==> src/rtl/out_mem_streamer.sv <==
// out_mem_streamer: streams a 4-byte size header (width, height, big-endian)
// followed by the row-major pixels of the output image memory over a
// valid/ready byte interface. Pixels beyond the memory range read as 0x00.
module out_mem_streamer #(
   parameter int AW = 12
) (
   input  logic          clk_50,
   input  logic          rst,
   input  logic          start,
   input  logic [15:0]   out_w,
   input  logic [15:0]   out_h,
   output logic [AW-1:0] mem_raddr,
   input  logic [7:0]    mem_rdata,
   output logic [7:0]    tx_data,
   output logic          tx_valid,
   input  logic          tx_ready,
   output logic          busy,
   output logic          done,
   output logic          err_oversize,
   output logic [31:0]   byte_count
);

   typedef enum logic [2:0] {
      IDLE = 3'd0,
      HDR  = 3'd1,
      RD   = 3'd2,
      WAIT = 3'd3,
      SEND = 3'd4,
      DONE = 3'd5
   } state_t;

   state_t      state_q, state_d;
   logic [15:0] w_q, w_d;
   logic [15:0] h_q, h_d;
   logic [31:0] total_q, total_d;
   logic [31:0] idx_q, idx_d;
   logic [1:0]  hcnt_q, hcnt_d;
   logic [7:0]  tx_data_q, tx_data_d;
   logic        tx_valid_q, tx_valid_d;
   logic        busy_q, busy_d;
   logic        done_q, done_d;
   logic        err_q, err_d;
   logic [31:0] byte_count_q, byte_count_d;
   logic        xfer_s;

   // Header byte selector: width high, width low, height high, height low.
   function automatic logic [7:0] hdr_byte(input logic [15:0] w, input logic [15:0] h,
                                           input logic [1:0] sel);
      logic [7:0] b;
      case (sel)
         2'd0:    b = w[15:8];
         2'd1:    b = w[7:0];
         2'd2:    b = h[15:8];
         2'd3:    b = h[7:0];
         default: b = 8'h00;
      endcase
      return b;
   endfunction

   // True when a pixel index addresses real memory (idx < 2^AW).
   function automatic logic idx_in_range(input logic [31:0] idx);
      return ({1'b0, idx} < (33'd1 << AW));
   endfunction

   // True when the image holds more pixels than the memory (total > 2^AW).
   function automatic logic too_big(input logic [31:0] total);
      return ({1'b0, total} > (33'd1 << AW));
   endfunction

   assign xfer_s       = tx_valid_q & tx_ready;
   assign mem_raddr    = idx_q[AW-1:0];
   assign tx_data      = tx_data_q;
   assign tx_valid     = tx_valid_q;
   assign busy         = busy_q;
   assign done         = done_q;
   assign err_oversize = err_q;
   assign byte_count   = byte_count_q;

   // Next-state and datapath computation; outputs are derived from the next state so they register in step with it.
   always_comb begin
      state_d      = state_q;
      w_d          = w_q;
      h_d          = h_q;
      total_d      = total_q;
      idx_d        = idx_q;
      hcnt_d       = hcnt_q;
      tx_data_d    = tx_data_q;
      err_d        = err_q;
      byte_count_d = byte_count_q;

      case (state_q)
         IDLE: begin
            if (start) begin
               w_d          = out_w;
               h_d          = out_h;
               total_d      = {16'd0, out_w} * {16'd0, out_h};
               byte_count_d = 32'd0;
               idx_d        = 32'd0;
               hcnt_d       = 2'd0;
               err_d        = too_big(total_d);
               tx_data_d    = out_w[15:8];
               state_d      = HDR;
            end else begin
               state_d = IDLE;
            end
         end
         HDR: begin
            if (xfer_s) begin
               byte_count_d = byte_count_q + 32'd1;
               hcnt_d       = hcnt_q + 2'd1;
               if (hcnt_q == 2'd3) begin
                  state_d = (total_q == 32'd0) ? DONE : RD;
               end else begin
                  tx_data_d = hdr_byte(w_q, h_q, hcnt_q + 2'd1);
               end
            end else begin
               state_d = HDR;
            end
         end
         RD: begin
            state_d = WAIT;
         end
         WAIT: begin
            tx_data_d = idx_in_range(idx_q) ? mem_rdata : 8'h00;
            state_d   = SEND;
         end
         SEND: begin
            if (xfer_s) begin
               byte_count_d = byte_count_q + 32'd1;
               idx_d        = idx_q + 32'd1;
               state_d      = ((idx_q + 32'd1) == total_q) ? DONE : RD;
            end else begin
               state_d = SEND;
            end
         end
         DONE: begin
            state_d = IDLE;
         end
         default: begin
            state_d = IDLE;
         end
      endcase

      tx_valid_d = (state_d == HDR) || (state_d == SEND);
      busy_d     = (state_d != IDLE);
      done_d     = (state_d == DONE);
   end

   // State and registered outputs, cleared immediately by reset.
   always_ff @(posedge clk_50 or posedge rst) begin
      if (rst) begin
         state_q      <= IDLE;
         w_q          <= 16'd0;
         h_q          <= 16'd0;
         total_q      <= 32'd0;
         idx_q        <= 32'd0;
         hcnt_q       <= 2'd0;
         tx_data_q    <= 8'h00;
         tx_valid_q   <= 1'b0;
         busy_q       <= 1'b0;
         done_q       <= 1'b0;
         err_q        <= 1'b0;
         byte_count_q <= 32'd0;
      end else begin
         state_q      <= state_d;
         w_q          <= w_d;
         h_q          <= h_d;
         total_q      <= total_d;
         idx_q        <= idx_d;
         hcnt_q       <= hcnt_d;
         tx_data_q    <= tx_data_d;
         tx_valid_q   <= tx_valid_d;
         busy_q       <= busy_d;
         done_q       <= done_d;
         err_q        <= err_d;
         byte_count_q <= byte_count_d;
      end
   end

endmodule
==> config.mk <==
export PLATFORM = ihp-sg13g2
export DESIGN_NAME = out_mem_streamer
export DESIGN_NICKNAME = d
export VERILOG_FILES = /design/src/rtl/out_mem_streamer.sv
export SDC_FILE = /design/constraint.sdc
export NUM_CORES = 1
export LEC_CHECK = 0
export ABC_AREA = 1
export BUFFER_PORTS_ARGS = -buffer_cell sg13g2_buf_2
export CAP_MARGIN = 20
export CORE_MARGIN = 24
export CORE_UTILIZATION = 24
export DETAILED_ROUTE_END_ITERATION = 6
export HOLD_SLACK_MARGIN = 0.15
export SYNTH_ARGS = -nofsm -noshare
export SYNTH_HDL_FRONTEND = slang
export SYNTH_SLANG_ARGS = --single-unit
==> constraint.sdc <==
create_clock -name clk_50 -period 6.76 [get_ports clk_50]
set_input_delay 1.014 -clock clk_50 [delete_from_list [all_inputs] [get_ports clk_50]]
set_output_delay 1.014 -clock clk_50 [all_outputs]
set_load 0.02 [all_outputs]
# After elaboration in Yosys (flattened, before gate mapping)

Index checks and enable logic that the tools add are counted.

$add $sub $neg: 3
Multiply operators: 1
$lt $le $gt $ge: 2
Equal/unequal tests: 17
Mux-type cells: 21
Bitwise gates (word level): 1
Reductions and logical operators: 15

Operators by type and width:

| cell                    | count |
|---|---|
| $pmux W32 S2            | 2 |
| $mux W32                | 3 |
| $add A32 B1 Y32 const B | 2 |
| $eq A32 B32 Y1          | 1 |
| $gt A32 B13 Y1 const B  | 1 |
| $logic_not A32 Y1       | 1 |
| $lt A32 B13 Y1 const B  | 1 |
| $mul A16 B16 Y32        | 1 |
| $mux W8                 | 4 |
| $pmux W8 S4             | 1 |
| $pmux W8 S3             | 1 |
| $mux W3                 | 5 |
| $pmux W3 S5             | 1 |
| $eq A3 B3 Y1 const B    | 3 |
| $reduce_and A3 Y1       | 3 |
| $ne A2 B2 Y1 const B    | 4 |
| $eq A2 B2 Y1 const B    | 3 |
| $eq A3 B1 Y1 const B    | 2 |
| $eq A3 B2 Y1 const B    | 2 |
| $reduce_bool A2 Y1      | 3 |
| $reduce_bool A3 Y1      | 2 |
| $mux W2                 | 2 |
| $pmux W2 S2             | 1 |
| $reduce_and A4 Y1       | 1 |
| 10 further kinds        | 10 |

Bits in registers: 145
Bits of input ports: 44
Output and inout port bits: 56
Word-level logic and storage cells: 72

# Logic depth before layout (Yosys ltp)

Gate-level depths: netlist of run 1.

Depth after elaboration: 7
Depth in mapped cells: 59
Depth with buffers taken out: 57

# Worst setup path before layout of run 1

OpenSTA, ideal clock, no wires.

Kind: input to register
From: input out_w[4]
To: register err_q, in the netlist err_oversize
Arrival time: 4096 ps
Required time: 6637 ps
Path slack: 2540 ps
Stages on the path: 33
Path buffers: 2
Cells stage by stage: buf_4 > buf_1 > nand2_1 > xor2_1 > xnor2_1 > xor2_1 > xor2_1 > xnor2_1 > xor2_1 > xor2_1 > xor2_1 > xor2_1 > xor2_1 > xor2_1 > xnor2_1 > nor2_1 > nand2b_1 > nor2_1 > nand2_1 > nand2_2 > nand2_1 > nand2_2 > nand3_1 > nand2_2 > nand2_1 > nand2_2 > nand2_1 > nand2_1 > nand2_1 > nand3_1 > nand2_1 > nor2_1 > a21oi_1

Longest elaborated chain between the ends: 2

Ends and longest elaborated chain:

| item                 | line | source |
|---|---|---|
| start, declared      | 10   | `input logic [15:0] out_w,` |
| $mul A16 B16 Y32     | 96   | `total_d = {16'd0, out_w} * {16'd0, out_h};` |
| $gt A32 B13 Y1       | 67   | `return ({1'b0, total} > (33'd1 << AW));` |
| end signal, assigned | 175  | `err_q <= err_d;` |
| end, declared        | 42   | `logic err_q, err_d;` |

Every way passes these cells.
A chain may end at the register's enable or synchronous reset.

# Worst setup path after layout of run 1

From: input out_w[1]
To: register err_q, in the netlist err_oversize

The elaborated chain is that of the path after synthesis.

==> impl_metrics.sql, run 1 <==
INSERT INTO impl_metrics (metric_group, metric, value, unit) VALUES
('floorplan', 'die-area', '162900', 'um^2'),
('yosys', 'synth_cells', '2664', ''),
('cts', 'h-tree-depth', '5', ''),
('worst_setup_path', 'worst_path_most_repeated_cell', 'nand2_1', ''),
('yosys', 'total_of_warnings_raised_by_yosys', '1', ''),
('route', 'detail_route.vias_per_cell', '5.561', ''),
('timing', 'finalHoldViolCount', '0', ''),
('layout', 'multi_input_area', '20250', 'um^2'),
('route', 'detail-route-antenna-nets', '0', ''),
('grt', 'global_route.usage.total', '4.818', '%'),
('power_and_ir_drop', 'fin_total_pwr', '7.019', 'mW'),
('yosys', 'synth_top_area_share', '23.40', '%'),
('timing', 'final.period_utilization', '69.70', '%'),
('route', 'drt-pass1-iter-count', '5', ''),
('worst_setup_path', 'cp.buffers_inverters', '4', ''),
('cts', 'post_cts.resized_instances', '0', ''),
('route', 'routed-via-count', '15680', ''),
('layout', 'final_util', '26.67', '%'),
('cts', 'clkSinkCount', '145', ''),
('worst_setup_path', 'crit-reg2reg-capture', 'tx_valid$_DFF_PP0_', ''),
('timing', 'setup_tns', '0', 'ns'),
('run', 'cap_violations', '0', ''),
('run_status', 'outcome', 'finished, violations left', ''),
('cts', 'cts.path.max_buffers', '3', ''),
('cts', 'clkSlewWorstSetupHoldPaths', '0.02', 'ns'),
('worst_setup_path', 'setup.reg_to_reg.worst_slack', '2.57', 'ns'),
('yosys', 'post_synth_main_area_contributors', 'dfrbpq_1 23%, nand2_1 14%, xnor2_1 12%', ''),
('route', 'drt_first_iter_violations', '645', ''),
('worst_setup_path', 'critPathMaxStageDelay', '0.23', 'ns'),
('grt', 'grt_first_pass_wirelength', '96350', 'um'),
('layout', 'drive_gt1_share', '7.627', '%'),
('route', 'avgRoutedWirePerCell', '21.83', 'um'),
('timing', 'rsz0062_at_grt', 'false', ''),
('timing', 'max_fanout_violation_count', '1', ''),
('worst_setup_path', 'setup.worst_path.start', 'out_w[1]', ''),
('floorplan', 'core_area', '124900', 'um^2'),
('floorplan', 'initial_standard_cell_utilization_of_the_core', '24.31', '%'),
('power_and_ir_drop', 'power.density', '210.8', 'nW/um^2'),
('timing', 'worst_slew_pin_slew', '0.5647', 'ns'),
('floorplan', 'ports_placed_on_the_boundary', '100', ''),
('cts', 'clk_latency', '0.29', 'ns'),
('yosys', 'syn_nets', '2708', ''),
('layout', 'most_common_library_cell_in_the_layout_ignoring_fill_and_taps', 'nand2_1', ''),
('place', 'placedInstanceArea', '31000', 'um^2'),
('worst_setup_path', 'r2r_start', 'idx_q[0]$_DFFE_PP0P_', ''),
('floorplan', 'die-height', '403.7', 'um'),
('layout', 'syn2layout_area_growth', '9.701', '%'),
('yosys', 'yosys.cell_types.count', '33', ''),
('timing', 'maxSlewViolCount', '0', ''),
('grt', 'first_global_vias', '15640', ''),
('yosys', 'syn-cell-area', '30360', 'um^2'),
('place', 'gp_routability_congestion', '0.4939', ''),
('layout', 'mostFrequentLayoutCells', '573 x nand2_1, 336 x inv_1, 249 x xnor2_1', ''),
('yosys', 'synth_seq_cells', '145', ''),
('place', 'buffer_ports.inserted', '99', ''),
('worst_setup_path', 'timing.critical_path.depth', '40', ''),
('worst_setup_path', 'worst_path_dominant_cell_family', 'simple AND/OR/NAND/NOR gates', ''),
('hold_path', 'hold_path.class', 'reg2reg', ''),
('layout', 'fillers', '8771', ''),
('route', 'drc_errors', '0', ''),
('yosys', 'yosysTopAreaCell', 'dfrbpq_1', ''),
('timing', 'min_period', '4.712', 'ns'),
('layout', 'final_design_area_no_fill', '33300', 'um^2'),
('power_and_ir_drop', 'power.ir.vdd_worst', '13.96', 'mV'),
('floorplan', 'floorplan.die.width', '403.7', 'um'),
('worst_setup_path', 'worst_setup_path_end_kind', 'flip-flop', ''),
('run_status', 'violations', 'max-fanout violations', ''),
('worst_setup_path', 'cpMaxStageDelayCell', 'buf_1', ''),
('floorplan', 'tap-cell-count', '0', ''),
('cts', 'hold_buffers', '0', ''),
('cts', 'ctsRootBufferMaster', 'buf_16', '');
-- synth_stat cells --
| library cell | count |
|---|---|
| nand2_1 | 573 |
| inv_1 | 321 |
| xnor2_1 | 249 |
| nor2_1 | 248 |
| xor2_1 | 208 |
| a21oi_1 | 174 |
| dfrbpq_1 | 145 |
| nand3_1 | 112 |
| o21ai_1 | 99 |
| buf_1 | 92 |
| nor2b_1 | 65 |
| nand2b_1 | 57 |
| and2_1 | 46 |
| nor3_1 | 38 |
| a22oi_1 | 33 |
| a21o_1 | 28 |
| mux2_1 | 27 |
| nor2_2 | 23 |
| nand2_2 | 21 |
| inv_2 | 20 |
| buf_2 | 18 |
| nand4_1 | 14 |
| nor4_1 | 14 |
| buf_4 | 11 |
| nand3b_1 | 8 |
| a221oi_1 | 5 |
| and3_1 | 4 |
| buf_8 | 3 |
| or2_1 | 3 |
| nand2b_2 | 2 |
| buf_16 | 1 |
| nor3_2 | 1 |
| or4_1 | 1 |
-- metrics by stage --
| stage | hold slack [ns] | cells | setup WS [ns] |
|---|---|---|---|
| detailed placement | 0.2867 | 2755 | 1.726 |
| global placement | 0.2814 | 2755 | 1.791 |
| floorplan | 0.2679 | 2664 | 2.540 |
| finish | 0.2897 | 2819 | 2.048 |
| global route | 0.3075 | 2819 | 1.556 |
| CTS | 0.2923 | 2819 | 2.056 |
-- where the power goes --
group          switching (mW)  internal [mW]
clock network           0.379           1.06
registers               0.108           1.52
logic                    2.28           1.68
total                    2.77           4.25
-- cell type report --
| cell class | instances | share of cell area (%) |
|---|---|---|
| Clock buffer | 49 | 6.674 |
| Clock inverter | 15 | 0.2452 |
| Multi-Input combinational cell | 2053 | 60.82 |
| Inverter | 341 | 5.683 |
| Timing Repair Buffer | 216 | 5.247 |
| Sequential cell | 145 | 21.33 |
-- state kept, by name, summed over array words and instances (netlist names) --
signal        cells
byte_count       32
busy              1
done              1
total_q          32
tx_data           8
tx_valid          1
state_q           3
hcnt_q            2
h_q              16
err_oversize      1
w_q              16
idx_q            32
-- cell families after synthesis --
group / Yosys count / synth area share (%)
AOI/OAI and AO/OA: 339 / 10.75
xor gates and xnor gates: 457 / 21.85
buffers and inverters: 466 / 9.880
DFF: 145 / 23.40
muxes: 27 / 1.614
and+or+nand+nor: 1230 / 32.50
-- metal layers --
metal	global-route usage, %	routed length (um)	up-vias
Metal1	-	-	8664
Metal2	11.19	31780	6797
Metal3	8.331	28580	210
Metal4	0	1158	5
Metal5	0	16	-
-- worst min-delay path by stage --
stage | start | to | slack, ns | depth (start not counted)
after floorplan | idx_q[23]$_DFFE_PP0P_ | idx_q[23]$_DFFE_PP0P_ | 0.27 | 2
after global routing | w_q[8]$_DFFE_PP0P_ | w_q[8]$_DFFE_PP0P_ | 0.31 | 2
after global placement | idx_q[23]$_DFFE_PP0P_ | idx_q[23]$_DFFE_PP0P_ | 0.28 | 2
after CTS | idx_q[23]$_DFFE_PP0P_ | idx_q[23]$_DFFE_PP0P_ | 0.29 | 2
final | idx_q[23]$_DFFE_PP0P_ | idx_q[23]$_DFFE_PP0P_ | 0.29 | 2
after detailed placement | idx_q[23]$_DFFE_PP0P_ | idx_q[23]$_DFFE_PP0P_ | 0.29 | 2
-- worst reg2reg max path: cells and delay by family, from the launching register on --
kind                      cells  stage delay (ns)
AOI/OAI and AO/OA             1             0.26
and+or+nand+nor              31             2.42
buffers and inverters        20             0.81
DFF                           1             0.26
xor gates and xnor gates      3             0.35
Power figures use the tool's default switching activity.
==> inputs of run 2 (changes only) <==
--- a/config.mk
+++ b/config.mk
@@ -5,7 +5,7 @@
 export SDC_FILE = /design/constraint.sdc
 export NUM_CORES = 1
 export LEC_CHECK = 0
-export ABC_AREA = 1
+export ABC_AREA = 0
 export BUFFER_PORTS_ARGS = -buffer_cell sg13g2_buf_2
 export CAP_MARGIN = 20
 export CORE_MARGIN = 24
==> constraint.sdc (replaced) <==
create_clock -name clk_50 -period 4.6 [get_ports clk_50]
set_input_delay 0.69 -clock clk_50 [delete_from_list [all_inputs] [get_ports clk_50]]
set_output_delay 0.69 -clock clk_50 [all_outputs]
set_load 0.02 [all_outputs]
==> run 2 against run 1 <==
Compared with the run above: synthesized cell count up 16%; sequential share of layout area down 3.4 points; register-to-register slack worse by 2.2 ns; largest cell class unchanged; first-iteration DRC count is 67% higher; critical endpoint unchanged; combinational power up 74%; routed wire length up 35%; setup slack lost 1.8 ns; utilization is 1.3 points lower; sequential power rose by 51%; final cell count up 14%; critical path depth fell by 16; die area increased by 22%; the flow still finishes with violations (max-fanout violations).
==> impl_metrics.sql, run 2 <==
INSERT INTO impl_metrics (metric_group, metric, value, unit) VALUES
('run_status', 'outcome', 'finished, violations left', ''),
('run_status', 'violations', 'max-fanout violations', ''),
('floorplan', 'die-height', '445.3', 'um'),
('yosys', 'most_numerous_cell_in_the_yosys_netlist', 'nand2_1', ''),
('yosys', 'total_of_warnings_raised_by_yosys', '1', ''),
('run', 'cap_violations', '0', ''),
('power_and_ir_drop', 'power.ir.vdd_worst', '10.80', 'mV'),
('route', 'avgRoutedWirePerCell', '25.93', 'um'),
('power_and_ir_drop', 'power_leakage', '7458', 'nW'),
('worst_setup_path', 'worst_setup_path_end_kind', 'flip-flop', ''),
('timing', 'rsz0062_at_grt', 'true', ''),
('cts', 'clkSinkCount', '145', ''),
('layout', 'most_common_library_cell_in_the_layout_ignoring_fill_and_taps', 'nand2_1', ''),
('yosys', 'syn-cell-area', '37880', 'um^2'),
('timing', 'min_period', '4.378', 'ns'),
('route', 'detail_route.wirelength', '83290', 'um'),
('timing', 'final.hold.worst_slack', '0.2827', 'ns'),
('yosys', 'ys_seq_area_share', '18.75', '%'),
('cts', 'cts_made_buffers', '49', ''),
('yosys', 'synth_cells', '3084', ''),
('worst_setup_path', 'cpMaxStageDelayCell', 'a221oi_1', ''),
('floorplan', 'initial_standard_cell_utilization_of_the_core', '24.27', '%'),
('yosys', 'syn_nets', '3128', ''),
('timing', 'worst_slew_margin_rel', '76.08', '%'),
('timing', 'finClkSkew', '0.009172', 'ns'),
('power_and_ir_drop', 'power.density', '288.2', 'nW/um^2'),
('route', 'detail_route.vias_per_cell', '6.300', ''),
('worst_setup_path', 'worst_path_most_repeated_cell', 'o21ai_1', ''),
('yosys', 'synth_comb_area_leader', 'simple AND/OR/NAND/NOR gates', ''),
('worst_setup_path', 'cp_cell_sequence', 'buf_2, buf_1, buf_1, nand2_1, and2_1, o21ai_1, xor2_1, xnor2_1, a21o_1, and3_1, o21ai_1, a21o_1, o21ai_1, o21ai_1, a22oi_1, nor4_1, nor2_1, a221oi_1, xnor2_1, and4_1, nand4_1, or4_2, nor4_2, a22oi_1', ''),
('timing', 'worst_setup_slack_after_layout', '0.2216', 'ns'),
('cts', 'ctsRootBufferMaster', 'buf_16', ''),
('route', 'detail-route-antenna-nets', '0', ''),
('layout', 'final_design_area_no_fill', '39600', 'um^2'),
('layout', 'nets', '3243', ''),
('timing', 'finalHoldViolCount', '0', ''),
('cts', 'clkSlewWorstSetupHoldPaths', '0.02', 'ns'),
('cts', 'cts_tree', 'built', ''),
('timing', 'maxSlewViolCount', '0', ''),
('yosys', 'yosysTopAreaCell', 'dfrbpq_1', ''),
('place', 'placedInstanceArea', '37210', 'um^2'),
('timing', 'final.period_utilization', '95.18', '%'),
('layout', 'mostFrequentLayoutCells', '472 x nand2_1, 366 x xnor2_1, 317 x o21ai_1', ''),
('cts', 'h-tree-depth', '5', ''),
('yosys', 'post_synth_most_frequent_cells', '472 x nand2_1, 366 x xnor2_1, 317 x o21ai_1, 198 x nor2_1, 196 x buf_1', ''),
('yosys', 'xor_xnor_cell_area_share_of_the_yosys_netlist', '18.97', '%'),
('floorplan', 'die-area', '198300', 'um^2'),
('yosys', 'synth_seq_cells', '145', ''),
('grt', 'maximum_number_of_pins_on_one_net_before_global_route_repair', '17', ''),
('worst_setup_path', 'worst-endpoint-required', '4.76', 'ns'),
('timing', 'setup_violations', '0', ''),
('hold_path', 'hold_path.class', 'reg2reg', ''),
('layout', 'fillers', '10900', ''),
('layout', 'syn2layout_area_growth', '4.551', '%'),
('worst_setup_path', 'timing_worst_setup_path_type', 'in2reg', ''),
('floorplan', 'floorplan.die.width', '445.3', 'um'),
('worst_setup_path', 'worst_path_dominant_cell_family', 'compound AO/OA/AOI/OAI gates', ''),
('place', 'buffer_ports.inserted', '99', ''),
('place', 'post-place-ws', '-0.1370', 'ns'),
('floorplan', 'floorplan.rows', '104', ''),
('route', 'drc_errors', '0', ''),
('timing', 'max_fanout_violation_count', '1', ''),
('grt', 'first_global_vias', '19760', ''),
('worst_setup_path', 'timing.critical_path.arrival', '4.54', 'ns'),
('route', 'routed-via-count', '20240', ''),
('yosys', 'area_share_of_and_or_nand_nor_cells_after_synthesis', '29.06', '%'),
('grt', 'grt_first_pass_wirelength', '127800', 'um'),
('yosys', 'post_synth_mux_area_share', '3.449', '%'),
('yosys', 'synth_compound_gate_area_share', '17.76', '%'),
('yosys', 'synth_flop_cell', 'dfrbpq_1', ''),
('grt', 'antenna_found_initial', '0', ''),
('layout', 'drive_gt1_share', '7.254', '%'),
('worst_setup_path', 'critical_path_peak_fanout', '8', ''),
('route', 'drt_first_iter_violations', '1078', ''),
('layout', 'final_antenna_diode_count', '0', ''),
('floorplan', 'ports_placed_on_the_boundary', '100', ''),
('place', 'place_hpwl', '69980', 'um'),
('cts', 'cts.path.max_buffers', '3', ''),
('yosys', 'postSynthAreaPerCell', '12.28', 'um^2'),
('floorplan', 'core_area', '156100', 'um^2'),
('route', 'drt-pass1-iter-count', '7', ''),
('grt', 'grt-ovfl-total', '0', ''),
('floorplan', 'tap-cell-count', '0', ''),
('worst_setup_path', 'cp-start-kind', 'primary input', ''),
('grt', 'global_route.usage.total', '5.258', '%'),
('timing', 'worst_slew_pin_slew', '0.5998', 'ns'),
('yosys', 'post_synth_main_area_contributors', 'dfrbpq_1 19%, xnor2_1 14%, nand2_1 9.0%', ''),
('yosys', 'yosys.cell_types.count', '40', ''),
('yosys', 'synth_top_area_share', '18.75', '%'),
('timing', 'timing.fmax', '0.2284', 'GHz'),
('place', 'gp_routability_congestion', '0.4983', ''),
('worst_setup_path', 'cp.buffers_inverters', '3', ''),
('worst_setup_path', 'critPathMaxStageDelay', '0.31', 'ns'),
('timing', 'setup_tns', '0', 'ns'),
('cts', 'clk_latency', '0.29', 'ns');
-- run 2: path summary, 6_finish.rpt --
path,from,end,slack [ns],cells past startpoint
max,out_h[4],err_oversize$_DFFE_PP0P_,0.22,24
min,h_q[6]$_DFFE_PP0P_,h_q[6]$_DFFE_PP0P_,0.28,2
max reg2reg,idx_q[1]$_DFFE_PP0P_,busy$_DFF_PP0_,0.40,23
min reg2reg,h_q[6]$_DFFE_PP0P_,h_q[6]$_DFFE_PP0P_,0.28,2
max in group asynchronous,rst,h_q[13]$_DFFE_PP0P_,2.61,8
min in group asynchronous,rst,byte_count[20]$_DFFE_PP0P_,0.80,2
-- run 2: cell type report --
cell class	count	area, um^2	area share (%)
Clock buffer	49	2223	5.613
Clock inverter	15	81.65	0.2062
Inverter	72	391.9	0.9896
Multi-Input combinational cell	2503	26250	66.29
Sequential cell	145	7103	17.94
Timing Repair Buffer	428	3551	8.966
-- run 2: repair_timing --
item | CTS | global route
hold buffers | 0 | 0
setup endpoints to repair | 0 | 6
setup buffers | 0 | 6
resized for setup | 0 | 4
-- run 2: cells by family after synthesis --
logic type             Yosys count
AO/OA/AOI/OAI                  665
multiplexers                    63
flip-flops                     145
buffers and inverters          436
AND/OR/NAND/NOR               1280
XOR/XNOR                       495
-- run 2: per-stage QoR --
stage	instances	total power, mW	util [%]
2_1_floorplan	3084	7.817	-
3_3_place_gp	3142	9.159	23.84
3_5_place_dp	3142	9.275	23.84
4_1_cts	3206	11.40	25.32
5_1_grt	3212	12.27	25.38
6_report	3212	11.41	25.38
-- run 2: power breakdown --
group / switching, mW / total (mW) / internal (mW)
Combinational: 3.99 / 6.86 / 2.87
Sequential: 0.226 / 2.44 / 2.21
Clock: 0.559 / 2.12 / 1.55
Total: 4.77 / 11.4 / 6.63
-- run 2: tightest hold or removal path, delay by kind of cell (launching register included) --
kind,cells,cell delay [ns]
AOI/OAI and AO/OA,1,0.04
and+or+nand+nor,1,0.04
DFF,1,0.17
-- run 2: per-layer routing --
| layer | vias to the layer above | share of wire [%] | wire length (um) | global-route usage, % |
|---|---|---|---|---|
| Metal1 | 10650 | - | - | - |
| Metal2 | 9146 | 46 | 38030 | 10.93 |
| Metal5 | - | 0.19 | 155 | 0.03258 |
| Metal4 | 6 | 2.6 | 2149 | 0.02951 |
| Metal3 | 433 | 52 | 42950 | 10.06 |
==> inputs of run 3 (changes only) <==
--- a/config.mk
+++ b/config.mk
@@ -8,10 +8,13 @@
 export ABC_AREA = 0
 export BUFFER_PORTS_ARGS = -buffer_cell sg13g2_buf_2
 export CAP_MARGIN = 20
+export CORE_ASPECT_RATIO = 1.4
 export CORE_MARGIN = 24
 export CORE_UTILIZATION = 24
+export CTS_BUF_LIST = sg13g2_buf_16
 export DETAILED_ROUTE_END_ITERATION = 6
 export HOLD_SLACK_MARGIN = 0.15
+export PLACE_DENSITY = 0.33
 export SYNTH_ARGS = -nofsm -noshare
 export SYNTH_HDL_FRONTEND = slang
 export SYNTH_SLANG_ARGS = --single-unit
==> run 3 against run 2 <==
Compared with the run above: the flow still finishes with violations (max-fanout violations); non-clock buffer count grew 398; register-to-register slack better by 0.04 ns; clock power is essentially flat; sequential power is essentially flat; sequential cell count stayed put; highest routed layer unchanged; global-route usage is 1.2 points higher; critical endpoint unchanged; first-iteration DRC count shrank 4.9%; clock-buffer cell count unchanged; via count grew 6.7%.
==> impl_metrics.sql, run 3 (same netlist as run 2, synthesis figures left out) <==
INSERT INTO impl_metrics (metric_group, metric, value, unit) VALUES
('cts', 'ctsRootBufferMaster', 'buf_16', ''),
('route', 'detail-route-antenna-nets', '0', ''),
('power_and_ir_drop', 'power.ir.vdd_worst', '14.74', 'mV'),
('floorplan', 'die-area', '198800', 'um^2'),
('worst_setup_path', 'timing.critical_path.arrival', '4.39', 'ns'),
('place', 'buffer_ports.inserted', '99', ''),
('run_status', 'violations', 'max-fanout violations', ''),
('timing', 'worst_slew_margin_rel', '79.74', '%'),
('route', 'drt-pass1-iter-count', '5', ''),
('timing', 'final.period_utilization', '91.72', '%'),
('layout', 'mostFrequentLayoutCells', '625 x buf_1, 472 x nand2_1, 366 x xnor2_1', ''),
('cts', 'h-tree-depth', '5', ''),
('grt', 'grt_first_pass_wirelength', '151000', 'um'),
('timing', 'max_fanout_violation_count', '1', ''),
('route', 'routed-via-count', '21590', ''),
('timing', 'maxSlewViolCount', '0', ''),
('worst_setup_path', 'cp-start-kind', 'primary input', ''),
('floorplan', 'floorplan.die.width', '383.8', 'um'),
('layout', 'final_antenna_diode_count', '0', ''),
('power_and_ir_drop', 'pwr-share-comb', '64.1', '%'),
('floorplan', 'floorplan.rows', '123', ''),
('floorplan', 'tap-cell-count', '0', ''),
('cts', 'clkSinkCount', '145', ''),
('route', 'detail_route.wirelength', '99700', 'um'),
('timing', 'min_period', '4.219', 'ns'),
('cts', 'cts.path.max_buffers', '3', ''),
('run_status', 'outcome', 'finished, violations left', ''),
('power_and_ir_drop', 'power.density', '292.9', 'nW/um^2'),
('power_and_ir_drop', 'fin_total_pwr', '12.58', 'mW'),
('layout', 'most_common_library_cell_in_the_layout_ignoring_fill_and_taps', 'buf_1', ''),
('layout', 'fin_cells', '3610', ''),
('place', 'gp_routability_congestion', '0.4997', ''),
('floorplan', 'initial_standard_cell_utilization_of_the_core', '24.28', '%'),
('layout', 'syn2layout_area_growth', '13.41', '%'),
('route', 'drt_first_iter_violations', '1025', ''),
('cts', 'hold_buffers', '0', ''),
('power_and_ir_drop', 'power_leakage', '7241', 'nW'),
('grt', 'grt-ovfl-total', '0', ''),
('power_and_ir_drop', 'power_frac_clock', '16.8', '%'),
('worst_setup_path', 'critical_path_peak_fanout', '8', ''),
('layout', 'fillers', '10950', ''),
('layout', 'nets', '3641', ''),
('worst_setup_path', 'cpMaxStageDelayCell', 'nor4_1', ''),
('grt', 'antenna_found_initial', '0', ''),
('route', 'avgRoutedWirePerCell', '27.62', 'um'),
('worst_setup_path', 'worst_setup_path_end_kind', 'flip-flop', ''),
('power_and_ir_drop', 'p_int', '7.430', 'mW'),
('route', 'drc_errors', '0', ''),
('timing', 'setup_violations', '0', ''),
('power_and_ir_drop', 'seqPwrFrac', '19.1', '%'),
('place', 'placedInstanceArea', '40490', 'um^2'),
('timing', 'finalHoldViolCount', '0', ''),
('hold_path', 'hold_path.class', 'reg2reg', ''),
('timing', 'timing.fmax', '0.2370', 'GHz'),
('worst_setup_path', 'timing_worst_setup_path_type', 'in2reg', ''),
('layout', 'final_design_area_no_fill', '42960', 'um^2'),
('cts', 'clkSlewWorstSetupHoldPaths', '0.02', 'ns'),
('cts', 'cts_made_buffers', '49', ''),
('layout', 'drive_gt1_share', '7.756', '%'),
('place', 'place_hpwl', '86130', 'um'),
('place', 'dp_cells', '3530', ''),
('worst_setup_path', 'critPathMaxStageDelay', '0.24', 'ns'),
('power_and_ir_drop', 'power.share.switching', '40.89', '%'),
('grt', 'first_global_vias', '21760', ''),
('route', 'detail_route.vias_per_cell', '5.980', ''),
('floorplan', 'die-height', '518.1', 'um'),
('run', 'cap_violations', '0', ''),
('timing', 'finClkSkew', '0.01500', 'ns'),
('grt', 'maximum_number_of_pins_on_one_net_before_global_route_repair', '17', ''),
('timing', 'worst_slew_pin_slew', '0.5080', 'ns'),
('floorplan', 'core_area', '156000', 'um^2'),
('grt', 'global_route.usage.total', '6.450', '%'),
('floorplan', 'ports_placed_on_the_boundary', '100', ''),
('worst_setup_path', 'worst-endpoint-required', '4.77', 'ns'),
('cts', 'clk_latency', '0.30', 'ns'),
('power_and_ir_drop', 'switchingPower', '5.145', 'mW'),
('cts', 'cts_tree', 'built', '');
run 3: cell count changes in the layout (fill, tap and decap cells not counted):
cell and change:
buf_16 +2, nor3_2 -1, a21oi_1 -1, nand2b_1 +1
buf_2 +15, buf_8 +16, buf_4 +15, nand2b_2 -1
buf_1 +350, nor3_1 +1, a21oi_2 +1
run 3: area by class of cell:
type	count	area, um^2	area share (%)
multi-input combinational	2503	26240	61.09
sequential	145	7103	16.54
timing repair buffer	826	6913	16.09
clock buffer	49	2223	5.174
inverter	72	391.9	0.9124
clock inverter	15	81.65	0.1901
run 3: repair_timing:
action,in CTS,in global routing
resized for setup,0,2
endpoints found under the setup margin,0,5
setup buffers,0,16
run 3: path summary, 6_finish.rpt:
kind	startpoint	end	slack (ns)	depth (start not counted)
worst min-delay path	w_q[13]$_DFFE_PP0P_	w_q[13]$_DFFE_PP0P_	0.29	2
max in group asynchronous	rst	w_q[3]$_DFFE_PP0P_	2.75	6
worst min register to register	w_q[13]$_DFFE_PP0P_	w_q[13]$_DFFE_PP0P_	0.29	2
worst max-delay path	out_w[5]	err_oversize$_DFFE_PP0P_	0.38	27
worst max register to register	idx_q[1]$_DFFE_PP0P_	busy$_DFF_PP0_	0.44	23
min in group asynchronous	rst	byte_count[18]$_DFFE_PP0P_	0.83	2
run 3: through the flow:
stage          setup TNS (ns)  util, %  hold slack, ns  worst slack (ns)
3_3_place_gp                0    25.96          0.2866           0.07019
6_report                    0    27.54          0.2897            0.3808
3_5_place_dp                0    25.96          0.2875           0.04121
2_1_floorplan               0        -          0.2620            0.4728
4_1_cts                     0    27.43          0.2930            0.2576
5_1_grt              -0.01413    27.54          0.3091          -0.01413
run 3: power by group through the flow:
stage	clock network, mW	registers (mW)	logic, mW
6_report	2.11	2.41	8.07
5_1_grt	2.19	2.45	9.09
4_1_cts	2.12	2.42	8.14
3_5_place_dp	0	2.43	8.12
3_3_place_gp	0	2.42	8.08
2_1_floorplan	0	2.35	5.46
run 3: routing by layer:
| metal | global-route usage, % | routed length, um |
|---|---|---|
| Metal2 | 16.16 | 55030 |
| Metal3 | 10.13 | 43000 |
| Metal4 | 0.1185 | 1653 |
| Metal5 | 0 | 10 |
run 3: worst max-delay path, delay by kind of cell:
kind | cells | cell delay, ns
and+or+nand+nor | 7 | 0.96
xor gates and xnor gates | 3 | 0.50
buffers and inverters | 5 | 0.60
AOI/OAI and AO/OA | 12 | 1.64
